===== src/rtl/exc_pkg.sv =====
// Shared encodings and default constants for the memory-exception controller,
// so PC-select, CSR and flush logic agree on causes, vectors and regions.
package exc_pkg;

    typedef enum logic [1:0] {
        EXC_NONE = 2'b00,
        EXC_INV  = 2'b01,
        EXC_PROT = 2'b10
    } exc_cause_t;

    typedef enum logic [1:0] {
        ST_IDLE     = 2'b00,
        ST_FLUSH    = 2'b01,
        ST_REDIRECT = 2'b10
    } exc_state_t;

    localparam logic [31:0] DEF_INV_BASE     = 32'h0010_0000;
    localparam logic [31:0] DEF_PROT_LO      = 32'h0000_FF00;
    localparam logic [31:0] DEF_PROT_HI      = 32'h0001_0000;
    localparam logic [31:0] DEF_VEC_INV      = 32'h0000_0002;
    localparam logic [31:0] DEF_VEC_PROT     = 32'h0000_0004;
    localparam int          DEF_FLUSH_CYCLES = 2;

endpackage


===== src/rtl/mem_exception_ctrl_if.sv =====
// Memory-stage / flush / PC-select bundle seen by the exception controller.
interface mem_exception_ctrl_if #(
    parameter int ADDR_W = 32,
    parameter int PC_W   = 32,
    parameter int CNT_W  = 8
);
    logic              i_mem_read;
    logic              i_mem_write;
    logic [ADDR_W-1:0] i_address;
    logic [PC_W-1:0]   i_pc;
    logic              i_redirect_ack;
    logic              i_cnt_clear;
    logic [1:0]        o_cause;
    logic [PC_W-1:0]   o_epc;
    logic              o_flush;
    logic              o_redirect;
    logic [PC_W-1:0]   o_vector;
    logic              o_busy;
    logic [CNT_W-1:0]  o_cnt_inv;
    logic [CNT_W-1:0]  o_cnt_prot;

    modport slave (
        input  i_mem_read, i_mem_write, i_address, i_pc, i_redirect_ack, i_cnt_clear,
        output o_cause, o_epc, o_flush, o_redirect, o_vector, o_busy, o_cnt_inv, o_cnt_prot
    );

    modport master (
        output i_mem_read, i_mem_write, i_address, i_pc, i_redirect_ack, i_cnt_clear,
        input  o_cause, o_epc, o_flush, o_redirect, o_vector, o_busy, o_cnt_inv, o_cnt_prot
    );
endinterface


===== src/rtl/exc_sat_counter.sv =====
// Saturating up-counter with synchronous clear; clear wins over increment.
module exc_sat_counter #(
    parameter int CNT_W = 8
) (
    input  logic             clk,
    input  logic             rst_n,
    input  logic             inc,
    input  logic             clr,
    output logic [CNT_W-1:0] count
);

    always_ff @(posedge clk or negedge rst_n) begin
        if (!rst_n) begin
            count <= '0;
        end else if (clr) begin
            count <= '0;
        end else if (inc && (count != '1)) begin
            count <= count + CNT_W'(1);
        end
    end

endmodule


===== src/rtl/mem_exception_ctrl.sv =====
// Memory-stage exception controller: classifies accesses, latches EPC/cause,
// sequences flush then redirect toward fetch, and keeps per-cause statistics.
//
// state    | meaning
// IDLE     | watching memory-stage accesses for faults
// FLUSH    | o_flush held for FLUSH_CYCLES cycles
// REDIRECT | o_redirect asserted with handler vector until fetch acks
module mem_exception_ctrl
    import exc_pkg::*;
#(
    parameter int          ADDR_W       = 32,
    parameter int          PC_W         = 32,
    parameter logic [31:0] INV_BASE     = DEF_INV_BASE,
    parameter logic [31:0] PROT_LO      = DEF_PROT_LO,
    parameter logic [31:0] PROT_HI      = DEF_PROT_HI,
    parameter logic [31:0] VEC_INV      = DEF_VEC_INV,
    parameter logic [31:0] VEC_PROT     = DEF_VEC_PROT,
    parameter int          FLUSH_CYCLES = DEF_FLUSH_CYCLES,
    parameter int          CNT_W        = 8
) (
    input  logic                 clk,
    input  logic                 rst_n,
    mem_exception_ctrl_if.slave  bus
);

    localparam logic [ADDR_W-1:0] INV_A      = ADDR_W'(INV_BASE);
    localparam logic [ADDR_W-1:0] PROT_LO_A  = ADDR_W'(PROT_LO);
    localparam logic [ADDR_W-1:0] PROT_HI_A  = ADDR_W'(PROT_HI);
    localparam logic [PC_W-1:0]   VEC_INV_P  = PC_W'(VEC_INV);
    localparam logic [PC_W-1:0]   VEC_PROT_P = PC_W'(VEC_PROT);
    localparam logic [3:0]        FLUSH_LOAD = 4'(FLUSH_CYCLES - 1);

    exc_state_t      state_q, state_d;
    logic [3:0]      fcnt_q, fcnt_d;
    exc_cause_t      cause_q;
    logic [PC_W-1:0] epc_q;
    exc_cause_t      det_cause;
    logic            accept;

    // Invalid outranks protected; both protected bounds are exclusive.
    always_comb begin
        det_cause = EXC_NONE;
        if (bus.i_mem_read || bus.i_mem_write) begin
            if (bus.i_address >= INV_A) begin
                det_cause = EXC_INV;
            end else if ((bus.i_address > PROT_LO_A) && (bus.i_address < PROT_HI_A)) begin
                det_cause = EXC_PROT;
            end
        end
    end

    assign accept = (state_q == ST_IDLE) && (det_cause != EXC_NONE);

    always_ff @(posedge clk or negedge rst_n) begin
        if (!rst_n) begin
            state_q <= ST_IDLE;
            fcnt_q  <= '0;
            cause_q <= EXC_NONE;
            epc_q   <= '0;
        end else begin
            state_q <= state_d;
            fcnt_q  <= fcnt_d;
            if (accept) begin
                cause_q <= det_cause;
                epc_q   <= bus.i_pc;
            end
        end
    end

    always_comb begin
        state_d = state_q;
        fcnt_d  = fcnt_q;
        case (state_q)
            ST_IDLE: begin
                if (accept) begin
                    state_d = ST_FLUSH;
                    fcnt_d  = FLUSH_LOAD;
                end
            end
            ST_FLUSH: begin
                if (fcnt_q == 4'd0) begin
                    state_d = ST_REDIRECT;
                end else begin
                    fcnt_d = fcnt_q - 4'd1;
                end
            end
            ST_REDIRECT: begin
                if (bus.i_redirect_ack) begin
                    state_d = ST_IDLE;
                end
            end
            default: state_d = ST_IDLE;
        endcase
    end

    assign bus.o_flush    = (state_q == ST_FLUSH);
    assign bus.o_redirect = (state_q == ST_REDIRECT);
    assign bus.o_busy     = (state_q != ST_IDLE);
    assign bus.o_cause    = cause_q;
    assign bus.o_epc      = epc_q;
    assign bus.o_vector   = (state_q != ST_REDIRECT) ? '0 :
                            (cause_q == EXC_INV)      ? VEC_INV_P : VEC_PROT_P;

    exc_sat_counter #(.CNT_W(CNT_W)) u_cnt_inv (
        .clk   (clk),
        .rst_n (rst_n),
        .inc   (accept && (det_cause == EXC_INV)),
        .clr   (bus.i_cnt_clear),
        .count (bus.o_cnt_inv)
    );

    exc_sat_counter #(.CNT_W(CNT_W)) u_cnt_prot (
        .clk   (clk),
        .rst_n (rst_n),
        .inc   (accept && (det_cause == EXC_PROT)),
        .clr   (bus.i_cnt_clear),
        .count (bus.o_cnt_prot)
    );

endmodule


===== src/flat_wrapper.sv =====
// flat-port wrapper written by rule: the top's interface ports become plain ports
module mem_exception_ctrl_flat import exc_pkg::*;
#(
    parameter int          ADDR_W       = 32,
    parameter int          PC_W         = 32,
    parameter logic [31:0] INV_BASE     = DEF_INV_BASE,
    parameter logic [31:0] PROT_LO      = DEF_PROT_LO,
    parameter logic [31:0] PROT_HI      = DEF_PROT_HI,
    parameter logic [31:0] VEC_INV      = DEF_VEC_INV,
    parameter logic [31:0] VEC_PROT     = DEF_VEC_PROT,
    parameter int          FLUSH_CYCLES = DEF_FLUSH_CYCLES,
    parameter int          CNT_W        = 8
)
  (clk, rst_n, bus_i_mem_read, bus_i_mem_write, bus_i_address, bus_i_pc, bus_i_redirect_ack, bus_i_cnt_clear, bus_o_cause, bus_o_epc, bus_o_flush, bus_o_redirect, bus_o_vector, bus_o_busy, bus_o_cnt_inv, bus_o_cnt_prot);
  mem_exception_ctrl_if #(.ADDR_W(ADDR_W), .PC_W(PC_W), .CNT_W(CNT_W)) bus_i ();
  input  logic clk;
  input  logic rst_n;
  input wire logic [$bits(bus_i.i_mem_read)-1:0] bus_i_mem_read;
  input wire logic [$bits(bus_i.i_mem_write)-1:0] bus_i_mem_write;
  input wire logic [$bits(bus_i.i_address)-1:0] bus_i_address;
  input wire logic [$bits(bus_i.i_pc)-1:0] bus_i_pc;
  input wire logic [$bits(bus_i.i_redirect_ack)-1:0] bus_i_redirect_ack;
  input wire logic [$bits(bus_i.i_cnt_clear)-1:0] bus_i_cnt_clear;
  output wire logic [$bits(bus_i.o_cause)-1:0] bus_o_cause;
  output wire logic [$bits(bus_i.o_epc)-1:0] bus_o_epc;
  output wire logic [$bits(bus_i.o_flush)-1:0] bus_o_flush;
  output wire logic [$bits(bus_i.o_redirect)-1:0] bus_o_redirect;
  output wire logic [$bits(bus_i.o_vector)-1:0] bus_o_vector;
  output wire logic [$bits(bus_i.o_busy)-1:0] bus_o_busy;
  output wire logic [$bits(bus_i.o_cnt_inv)-1:0] bus_o_cnt_inv;
  output wire logic [$bits(bus_i.o_cnt_prot)-1:0] bus_o_cnt_prot;
  assign bus_i.i_mem_read = bus_i_mem_read;
  assign bus_i.i_mem_write = bus_i_mem_write;
  assign bus_i.i_address = bus_i_address;
  assign bus_i.i_pc = bus_i_pc;
  assign bus_i.i_redirect_ack = bus_i_redirect_ack;
  assign bus_i.i_cnt_clear = bus_i_cnt_clear;
  assign bus_o_cause = bus_i.o_cause;
  assign bus_o_epc = bus_i.o_epc;
  assign bus_o_flush = bus_i.o_flush;
  assign bus_o_redirect = bus_i.o_redirect;
  assign bus_o_vector = bus_i.o_vector;
  assign bus_o_busy = bus_i.o_busy;
  assign bus_o_cnt_inv = bus_i.o_cnt_inv;
  assign bus_o_cnt_prot = bus_i.o_cnt_prot;
  mem_exception_ctrl #(.ADDR_W(ADDR_W), .PC_W(PC_W), .INV_BASE(INV_BASE), .PROT_LO(PROT_LO), .PROT_HI(PROT_HI), .VEC_INV(VEC_INV), .VEC_PROT(VEC_PROT), .FLUSH_CYCLES(FLUSH_CYCLES), .CNT_W(CNT_W)) u_core (.clk(clk), .rst_n(rst_n), .bus(bus_i));
endmodule

===== config.mk =====
export PLATFORM = ihp-sg13g2
export DESIGN_NAME = mem_exception_ctrl_flat
export DESIGN_NICKNAME = d
export VERILOG_FILES = /design/src/rtl/exc_pkg.sv /design/src/rtl/mem_exception_ctrl_if.sv /design/src/rtl/exc_sat_counter.sv /design/src/rtl/mem_exception_ctrl.sv /design/src/flat_wrapper.sv
export SDC_FILE = /design/constraint.sdc
export NUM_CORES = 1
export LEC_CHECK = 0
export ABC_CLOCK_PERIOD_IN_PS = 1900
export BUFFER_PORTS_ARGS = -buffer_cell sg13g2_buf_2
export CAP_MARGIN = 20
export CORE_MARGIN = 20
export CORE_UTILIZATION = 40
export CTS_BUF_LIST = sg13g2_buf_2
export DETAILED_ROUTE_END_ITERATION = 8
export PLACE_DENSITY = 0.72
export SLEW_MARGIN = 20
export SYNTH_ARGS = -nofsm -noshare
export SYNTH_HDL_FRONTEND = slang
export SYNTH_SLANG_ARGS = --single-unit

===== constraint.sdc =====
create_clock -name clk -period 1.9 [get_ports clk]
set_clock_uncertainty 0.2 [all_clocks]
set_input_delay 0.19 -clock clk [delete_from_list [all_inputs] [get_ports clk]]
set_output_delay 0.19 -clock clk [all_outputs]
set_load 0.02 [all_outputs]

==> results of run 1 <==
-- cells in the mapped netlist, types with 2 or more instances --
library cell / number / area (um^2)
dfrbpq_1: 56 / 2740
mux2_1: 36 / 653
buf_1: 34 / 247
nor2_1: 17 / 123
inv_1: 12 / 65.3
o21ai_1: 11 / 99.8
and2_1: 10 / 90.7
nand2_1: 9 / 65.3
nand3_1: 9 / 81.6
nand4_1: 8 / 87.1
a21oi_1: 6 / 54.4
xor2_1: 6 / 87.1
nor3_1: 5 / 45.4
nor4_2: 5 / 109
or2_1: 4 / 36.3
buf_8: 3 / 70.8
nand2_2: 3 / 32.7
nand2b_1: 3 / 27.2
nand3b_1: 3 / 38.1
nor2b_1: 3 / 27.2
and4_1: 2 / 29.0
nor4_1: 2 / 21.8
-- critical path: stages (launching register included) --
cell and delay [ns]:
dfrbpq_1 0.20, or2_1 0.14, nor4_2 0.20, nand3_1 0.20
nand2_2 0.12, buf_1 0.23, mux2_1 0.22
-- sequential cells by signal, indices dropped and copies added (netlist names) --
signal / cells
u_core.bus.o_epc: 32
u_core.u_cnt_inv.count: 8
u_core.u_cnt_prot.count: 8
u_core.fcnt_q: 4
u_core.bus.o_cause: 2
u_core.state_q: 2
-- final timing paths --
| kind | start | endpoint |
|---|---|---|
| max | u_core.state_q[0] | u_core.bus.o_epc[28] |
| min | bus_i_address[10] | u_core.state_q[0] |
| max reg2reg | u_core.state_q[0] | u_core.bus.o_epc[28] |
| min reg2reg | u_core.fcnt_q[3] | u_core.fcnt_q[3] |
| max in group asynchronous | rst_n | u_core.bus.o_epc[0] |
| min in group asynchronous | rst_n | u_core.u_cnt_prot.count[1] |
-- layout make-up --
type                            instances  area (um^2)
Timing Repair Buffer                  184         1880
Multi-Input combinational cell        149         1800
Fill cell                             621         4950
Sequential cell                        56         2740
Inverter                               12         65.3
Clock buffer                            9         81.6
Tie cell                               30          218
-- through the flow --
stage / setup WS, ns / utilization [%] / area (um^2) / std cells / hold WS (ns)
2_1_floorplan: 0.475 / - / 5150 / 285 / 0.0660
3_3_place_gp: 0.297 / 52.3 / 6130 / 396 / 0.0840
3_5_place_dp: 0.234 / 52.3 / 6130 / 396 / 0.0852
4_1_cts: 0.235 / 57.8 / 6790 / 440 / 0.0808
5_1_grt: 0.120 / 57.8 / 6790 / 440 / 0.0864
6_report: 0.271 / 57.8 / 6790 / 440 / 0.0889
-- cell families after synthesis --
family,Yosys count,synth area share [%]
AOI/OAI and AO/OA,20,3.89
xor gates and xnor gates,6,1.76
buffers and inverters,50,7.93
DFF,56,55.5
muxes,36,13.2
other,1,0.147
and+or+nand+nor,87,17.6
-- layer usage --
metal	global-route usage, %	part of all wire, %	vias up	wire (um)
Metal5	0	0	-	0
Metal1	-	-	1238	-
Metal3	11.3	45	23	5370
Metal2	18.1	54	990	6420
Metal4	0.164	1.5	0	181
-- power groups by stage --
stage	clock (mW)	sequential, mW	combinational, mW
after detailed placement	0	2.29	1.24
final	0.326	2.26	1.29
after floorplan	0	2.48	0.614
after global placement	0	2.29	1.23
after global routing	0.373	2.29	1.39
after CTS	0.341	2.26	1.30
-- timing repair --
item | CTS | global route
hold endpoints to repair | 36 | 0
resized for setup | 0 | 0
hold buffers | 35 | 0
==> impl_metrics.yaml, run 1 <==
pwr:
  ir_drop_mv: 4.72
  power_mw: 3.87
  clockPowerShare_pct: 8.4
  p_sw_share_pct: 26.4
  netSwitchingPower_mw: 1.02
  p_comb_share_pct: 33.3
  p_int_mw: 2.85
  p_leak_nw: 356
  powerDensity_nw_per_um2: 570
  pwr-share-seq_pct: 58.3
cts:
  clk_latency_ns: 0.26
  cts_buffer_depth: 2
  clk_pin_slew_ns: 0.08
  cts.sinks: 56
  root_buffer: "buf_2"
  htreeDepth: 3
  cts_setup_buffers: 0
  cts_made_buffers: 9
  cts_tree: "done"
job:
  cap_viol_max_count: 0
critical_path:
  crit_required_ns: 1.85
  ff2ff_setup_slack_ns: 0.27
  crit_fanout: 8
  end_kind: "register"
  worstRegToRegCells: 6
  worst-setup-path-type: "reg2reg"
  start_kind: "register"
  crit_arrival_ns: 1.58
synthesis:
  syn-cell-area_um2: 4940
  synth-warning-count: 1
  ys_types: 31
  netlist_instances: 256
  ys_ff_latch: 56
  avgSynthCellArea_um2: 19.3
  ys_seq_area_share_pct: 55.5
  synth-main-ff-cell: "dfrbpq_1"
floorplanning:
  die_width_um: 151
  ioPinCount: 155
  rows: 28
  coreArea_um2: 11700
  die_h_um: 151
  dieArea_um2: 22900
  tap_cells: 0
  start_util_pct: 42.1
sta:
  worst_pin_slew_ns: 0.275
  fmax_ghz: 0.614
  setup_viol_count_final: 0
  finalCritPeriodShare_pct: 85.7
  drv_fanout: 0
  hold_viol: 0
  finalCriticalPeriod_ns: 1.63
  setup_tns_ns: 0
  rsz0062_at_grt: "no"
  final_max_slew_viol_count: 0
  relSlewSlack_pct: 89.0
global_route:
  grt_overflow_total: 0
  first_global_vias: 2488
  grt_usage_pct: 7.19
  grt_max_degree: 9
  antenna_found_initial: 0
  grt_pass1_wl_um: 17600
drt:
  drc: 0
  antenna_left: 0
  drt_pass1_iterations: 4
  wl_per_cell_um: 27.2
  viasPerCell: 5.12
  vias: 2251
  drt_iter0_drc: 117
  drt_wl_total_um: 12000
placement:
  gp_congestion: 0.614
  dpl.hpwl_um: 9600
  port_buffers: 124
hold_path:
  hold_class: "in2reg"
  hold_depth: 5
final_layout:
  syn_to_final_growth_pct: 37.3
  nNetsFinal: 512
  drive_above_1_share_pct: 32.3
  antenna_cells: 0
  layout_common_cells: "133 x buf_2, 56 x dfrbpq_1, 36 x mux2_1"
  layout_commonest_cell: "buf_2"
outcome:
  run_status: "finished, final reports clean"
No activity file was read; power rests on OpenSTA's default activity.
==> inputs of run 2 (changes only) <==
RECOVER_POWER = 50   (was unset)
==> impl_metrics.yaml, run 2 (same netlist as run 1, synthesis figures left out) <==
job:
  cap_viol_max_count: 0
drt:
  antenna_left: 0
  metal4_length_um: 261
  drc: 0
  drt_pass1_iterations: 4
  vias: 2267
  wl_per_cell_um: 27.1
  viasPerCell: 5.15
  drt_iter0_drc: 106
  drt_wl_total_um: 11900
  metal3_length_um: 5330
  wirelength_metal2_um: 6330
critical_path:
  crit_family: "simple AND/OR/NAND/NOR gates"
  start_kind: "register"
  reg2reg_from: "u_core.state_q[0]"
  crit_required_ns: 1.85
  ff2ff_setup_slack_ns: 0.27
  startpoint: "u_core.state_q[0]"
  slowest_stage: "buf_1"
  path_cells: "or2_1 -> nor4_2 -> nand3_1 -> nand2_2 -> buf_1 -> mux2_1"
  crit_cells: 6
  crit_fanout: 8
  worst-setup-path-type: "reg2reg"
  worstRegToRegCells: 6
  worst_path_largest_cell_delay_ns: 0.23
  worst_r2r_endpoint: "u_core.bus.o_epc[28]"
  cp_num_buf_inv: 1
  endpoint: "u_core.bus.o_epc[28]"
  end_kind: "register"
  crit_arrival_ns: 1.58
hold_path:
  hold_class: "in2reg"
sta:
  finalCritPeriodShare_pct: 85.8
  hold_viol: 0
  rsz0062_at_grt: "no"
  fmax_ghz: 0.613
  final_max_slew_viol_count: 0
  relSlewSlack_pct: 89.3
  setup_tns_ns: 0
  worst_pin_slew_ns: 0.269
  finalCriticalPeriod_ns: 1.63
  timing.hold.ws_ns: 0.0906
  setup_viol_count_final: 0
  drv_fanout: 0
pwr:
  p_comb_share_pct: 32.0
  clockPowerShare_pct: 8.6
  powerDensity_nw_per_um2: 566
  netSwitchingPower_mw: 1.01
  p_int_mw: 2.78
  p_sw_share_pct: 26.7
  pwr-share-seq_pct: 59.4
  ir_drop_mv: 4.78
  p_leak_nw: 355
global_route:
  grt_overflow_total: 0
  grt_pass1_wl_um: 17600
  grt_max_degree: 9
  grt_usage_pct: 7.19
  antenna_found_initial: 0
  first_global_vias: 2488
final_layout:
  syn_to_final_growth_pct: 35.4
  layout_commonest_cell: "buf_2"
  largest_reg_flops: 32
  layout_common_cells: "82 x buf_2, 76 x buf_1, 56 x dfrbpq_1"
  antenna_cells: 0
  n_fill_cell: 641
  nNetsFinal: 512
  drive_above_1_share_pct: 20.7
  layout.cells.non_filler: 440
outcome:
  run_status: "finished, final reports clean"
floorplanning:
  tap_cells: 0
  die_width_um: 151
  dieArea_um2: 22900
  ioPinCount: 155
  start_util_pct: 42.1
  die_h_um: 151
  coreArea_um2: 11700
  rows: 28
cts:
  clk_latency_ns: 0.26
  cts_buffer_depth: 2
  cts.sinks: 56
  htreeDepth: 3
  root_buffer: "buf_2"
  cts_tree: "done"
  cts_made_buffers: 9
  clk_pin_slew_ns: 0.08
  cts_setup_buffers: 0
placement:
  port_buffers: 124
  dpl.hpwl_um: 9600
  place_inst: 396
  gp_congestion: 0.614
## run 2: changes by cell type in the layout (fill, tap and decap cells not counted)
cell   change
buf_1     +51
buf_2     -51
## run 2: power by group through the flow
| stage | registers, mW | logic, mW | clock network, mW |
|---|---|---|---|
| final | 2.25 | 1.21 | 0.326 |
| after global routing | 2.28 | 1.32 | 0.373 |
| after CTS | 2.26 | 1.30 | 0.341 |
| after detailed placement | 2.29 | 1.24 | 0 |
| after global placement | 2.29 | 1.23 | 0 |
| after floorplan | 2.48 | 0.614 | 0 |
## run 2: routing by layer
| metal | vias up | share of wire [%] | global-route usage, % |
|---|---|---|---|
| Metal1 | 1235 | - | - |
| Metal2 | 1001 | 53 | 18.1 |
| Metal3 | 31 | 45 | 11.3 |
| Metal5 | - | 0 | 0 |
| Metal4 | 0 | 2.2 | 0.164 |
## run 2: final cells by class
cell class / count / area [um^2] / area share, %
sequential: 56 / 2740 / 41.0
multi-input combinational: 149 / 1800 / 26.9
timing repair buffer: 184 / 1790 / 26.7
tie: 30 / 218 / 3.25
clock buffer: 9 / 81.6 / 1.22
inverter: 12 / 65.3 / 0.976
## run 2: repair_timing
action | in CTS | in global routing
hold buffers | 35 | 0
endpoints found under the hold margin | 36 | 0
gates resized for setup | 0 | 0
## run 2: per-stage QoR
stage	cell area, um^2	util, %	setup WS, ns	power (mW)
4_1_cts	6790	57.8	0.235	3.89
3_5_place_dp	6130	52.3	0.234	3.54
3_3_place_gp	6130	52.3	0.297	3.52
2_1_floorplan	5150	-	0.475	3.09
6_report	6700	57.1	0.270	3.79
5_1_grt	6700	57.1	0.120	3.98
## run 2: tightest hold or removal path, cell delays in order
cell,delay (ns)
buf_2,0.06
nand2b_2,0.03
nor4_2,0.04
nand3_1,0.08
nand3_1,0.11
## run 2: worst min path at each step
stage	endpoint	from	slack, ns	cells after the start
after floorplan	u_core.fcnt_q[3]	u_core.fcnt_q[3]	0.07	2
after global placement	u_core.fcnt_q[3]	u_core.fcnt_q[3]	0.08	2
after detailed placement	u_core.fcnt_q[3]	u_core.fcnt_q[3]	0.09	2
after CTS	u_core.state_q[0]	bus_i_address[10]	0.08	5
after global routing	u_core.state_q[0]	bus_i_address[10]	0.09	5
final	u_core.state_q[0]	bus_i_address[10]	0.09	5
==> inputs of run 3 (changes only) <==
ABC_AREA = 1   (was unset)
PLACE_DENSITY = 0.71   (was 0.72)
==> impl_metrics.yaml, run 3 <==
pwr:
  powerDensity_nw_per_um2: 543
  ir_drop_mv: 9.75
  p_leak_nw: 384
placement:
  port_buffers: 124
  dpl.hpwl_um: 10000
  pre_cts_slack_ns: 0.266
  gp_congestion: 0.560
floorplanning:
  coreArea_um2: 12600
  start_util_pct: 42.3
  die_width_um: 156
  tap_cells: 0
  rows: 29
  ioPinCount: 155
  dieArea_um2: 24200
  die_h_um: 156
critical_path:
  worst_path_largest_cell_delay_ns: 0.34
  cpMostUsedCell: "nand2_2"
  slowest_stage: "nand3_1"
  start_kind: "register"
  crit_arrival_ns: 1.58
  path_cells: "nor2_1 -> nand3_1 -> nand2_2 -> buf_8 -> buf_1 -> nand2_2 -> o21ai_1"
  end_kind: "register"
  crit_required_ns: 1.83
  worst-setup-path-type: "reg2reg"
  crit_fanout: 8
global_route:
  grt_overflow_total: 0
  first_global_vias: 2848
  grt_pass1_wl_um: 18900
  grt_usage_pct: 7.05
  antenna_found_initial: 0
  grt_max_degree: 9
sta:
  fmax_ghz: 0.608
  setup_viol_count_final: 0
  fin_ws_ns: 0.255
  finalCritPeriodShare_pct: 86.6
  relSlewSlack_pct: 86.5
  drv_fanout: 0
  rsz0062_at_grt: "no"
  finalCriticalPeriod_ns: 1.65
  worst_pin_slew_ns: 0.339
  final_max_slew_viol_count: 0
  setup_tns_ns: 0
  hold_viol: 0
drt:
  wl_per_cell_um: 22.7
  drt_pass1_iterations: 4
  drt_iter0_drc: 118
  vias: 2711
  viasPerCell: 4.93
  drc: 0
  drt_wl_total_um: 12500
  antenna_left: 0
final_layout:
  layout_commonest_cell: "buf_2"
  largest_reg_flops: 32
  syn_to_final_growth_pct: 31.4
  layout_common_cells: "82 x buf_2, 77 x nand2_1, 73 x buf_1"
  drive_above_1_share_pct: 20.5
  nNetsFinal: 622
  antenna_cells: 0
hold_path:
  hold_class: "in2reg"
synthesis:
  synth_top_area_share_pct: 51.4
  synth-main-ff-cell: "dfrbpq_1"
  syn-cell-area_um2: 5340
  ys_seq_area_share_pct: 51.4
  avgSynthCellArea_um2: 14.5
  yosysMostFrequentCell: "nand2_1"
  ys_top_cells_by_count: "77 x nand2_1, 56 x dfrbpq_1, 52 x inv_1"
  synth_area_leaders: "dfrbpq_1 51%, nand2_1 10%, o21ai_1 6.1%"
  netlist_instances: 369
  synth-warning-count: 1
  ys_types: 25
  synth_top_cell_by_area: "dfrbpq_1"
  ys_ff_latch: 56
cts:
  cts_setup_buffers: 0
  clk_latency_ns: 0.27
  root_buffer: "buf_2"
  cts_hold_repair.buffers: 35
  clk_pin_slew_ns: 0.09
  cts_resized: 0
  cts.sinks: 56
  htreeDepth: 3
  cts_tree: "done"
  cts_made_buffers: 9
  cts_buffer_depth: 2
outcome:
  run_status: "finished, final reports clean"
job:
  cap_viol_max_count: 0
[run 3: cell types whose count changed in the layout (fill, tap and decap cells not counted), sizes merged, moves of 6 or more]
cell	previous run	this run
mux2	36	0
nor2	17	32
and2	10	1
nor3	5	15
nor4	7	1
inv	12	56
nand2	12	94
o21ai	11	36
[run 3: final timing paths]
path | cells after the start | start | to | slack [ns]
hold / removal | 6 | bus_i_address[29] | u_core.u_cnt_prot.count[0] | 0.05
max in group asynchronous | 4 | rst_n | u_core.bus.o_epc[9] | 0.59
hold reg to reg | 2 | u_core.bus.o_epc[4] | u_core.bus.o_epc[4] | 0.11
setup / recovery | 7 | u_core.state_q[0] | u_core.bus.o_epc[11] | 0.25
setup reg to reg | 7 | u_core.state_q[0] | u_core.bus.o_epc[11] | 0.25
min in group asynchronous | 2 | rst_n | u_core.u_cnt_inv.count[7] | 0.39
[run 3: critical path: cells and delay by family, from the launching register on]
kind                   cells  cell delay [ns]
AOI/OAI and AO/OA          1             0.05
buffers and inverters      2             0.30
DFF                        1             0.22
and+or+nand+nor            4             0.73
[run 3: area by class of cell]
type                    count  area [um^2]
clock buffers               9         81.6
fillers                   756         5620
inverters                  56          316
multi-input cells         217         1870
flip-flops and latches     56         2740
tie cells                  30          218
repair buffers            182         1790
[run 3: kinds of logic after synthesis]
family	share of synthesized area [%]
simple gates	27.4
other cells	0.136
flops	51.4
xor+xnor	0.272
buf+inv	13.5
compound gates	7.31
[run 3: where the power goes]
group          switching, mW  internal, mW
combinational          0.786         0.439
sequential             0.134          2.12
clock                  0.235        0.0947
[run 3: metal layers]
layer / routed length [um] / share of wire (%) / vias up / track usage, %
Metal5: 0 / 0 / - / 0
Metal4: 468 / 3.7 / 0 / 0.134
Metal3: 4670 / 37 / 57 / 9.56
Metal2: 7350 / 59 / 1160 / 19.8
Metal1: - / - / 1494 / -
[run 3: through the flow]
step / hold WS (ns) / instance area (um^2) / std cells / power [mW] / util (%)
3_5_place_dp: 0.0893 / 6450 / 506 / 3.55 / 51.1
5_1_grt: 0.0372 / 7010 / 550 / 4.04 / 55.5
4_1_cts: 0.0412 / 7110 / 550 / 3.91 / 56.3
3_3_place_gp: 0.0865 / 6450 / 506 / 3.52 / 51.1
6_report: 0.0545 / 7010 / 550 / 3.81 / 55.5
2_1_floorplan: 0.0827 / 5550 / 398 / 3.14 / -
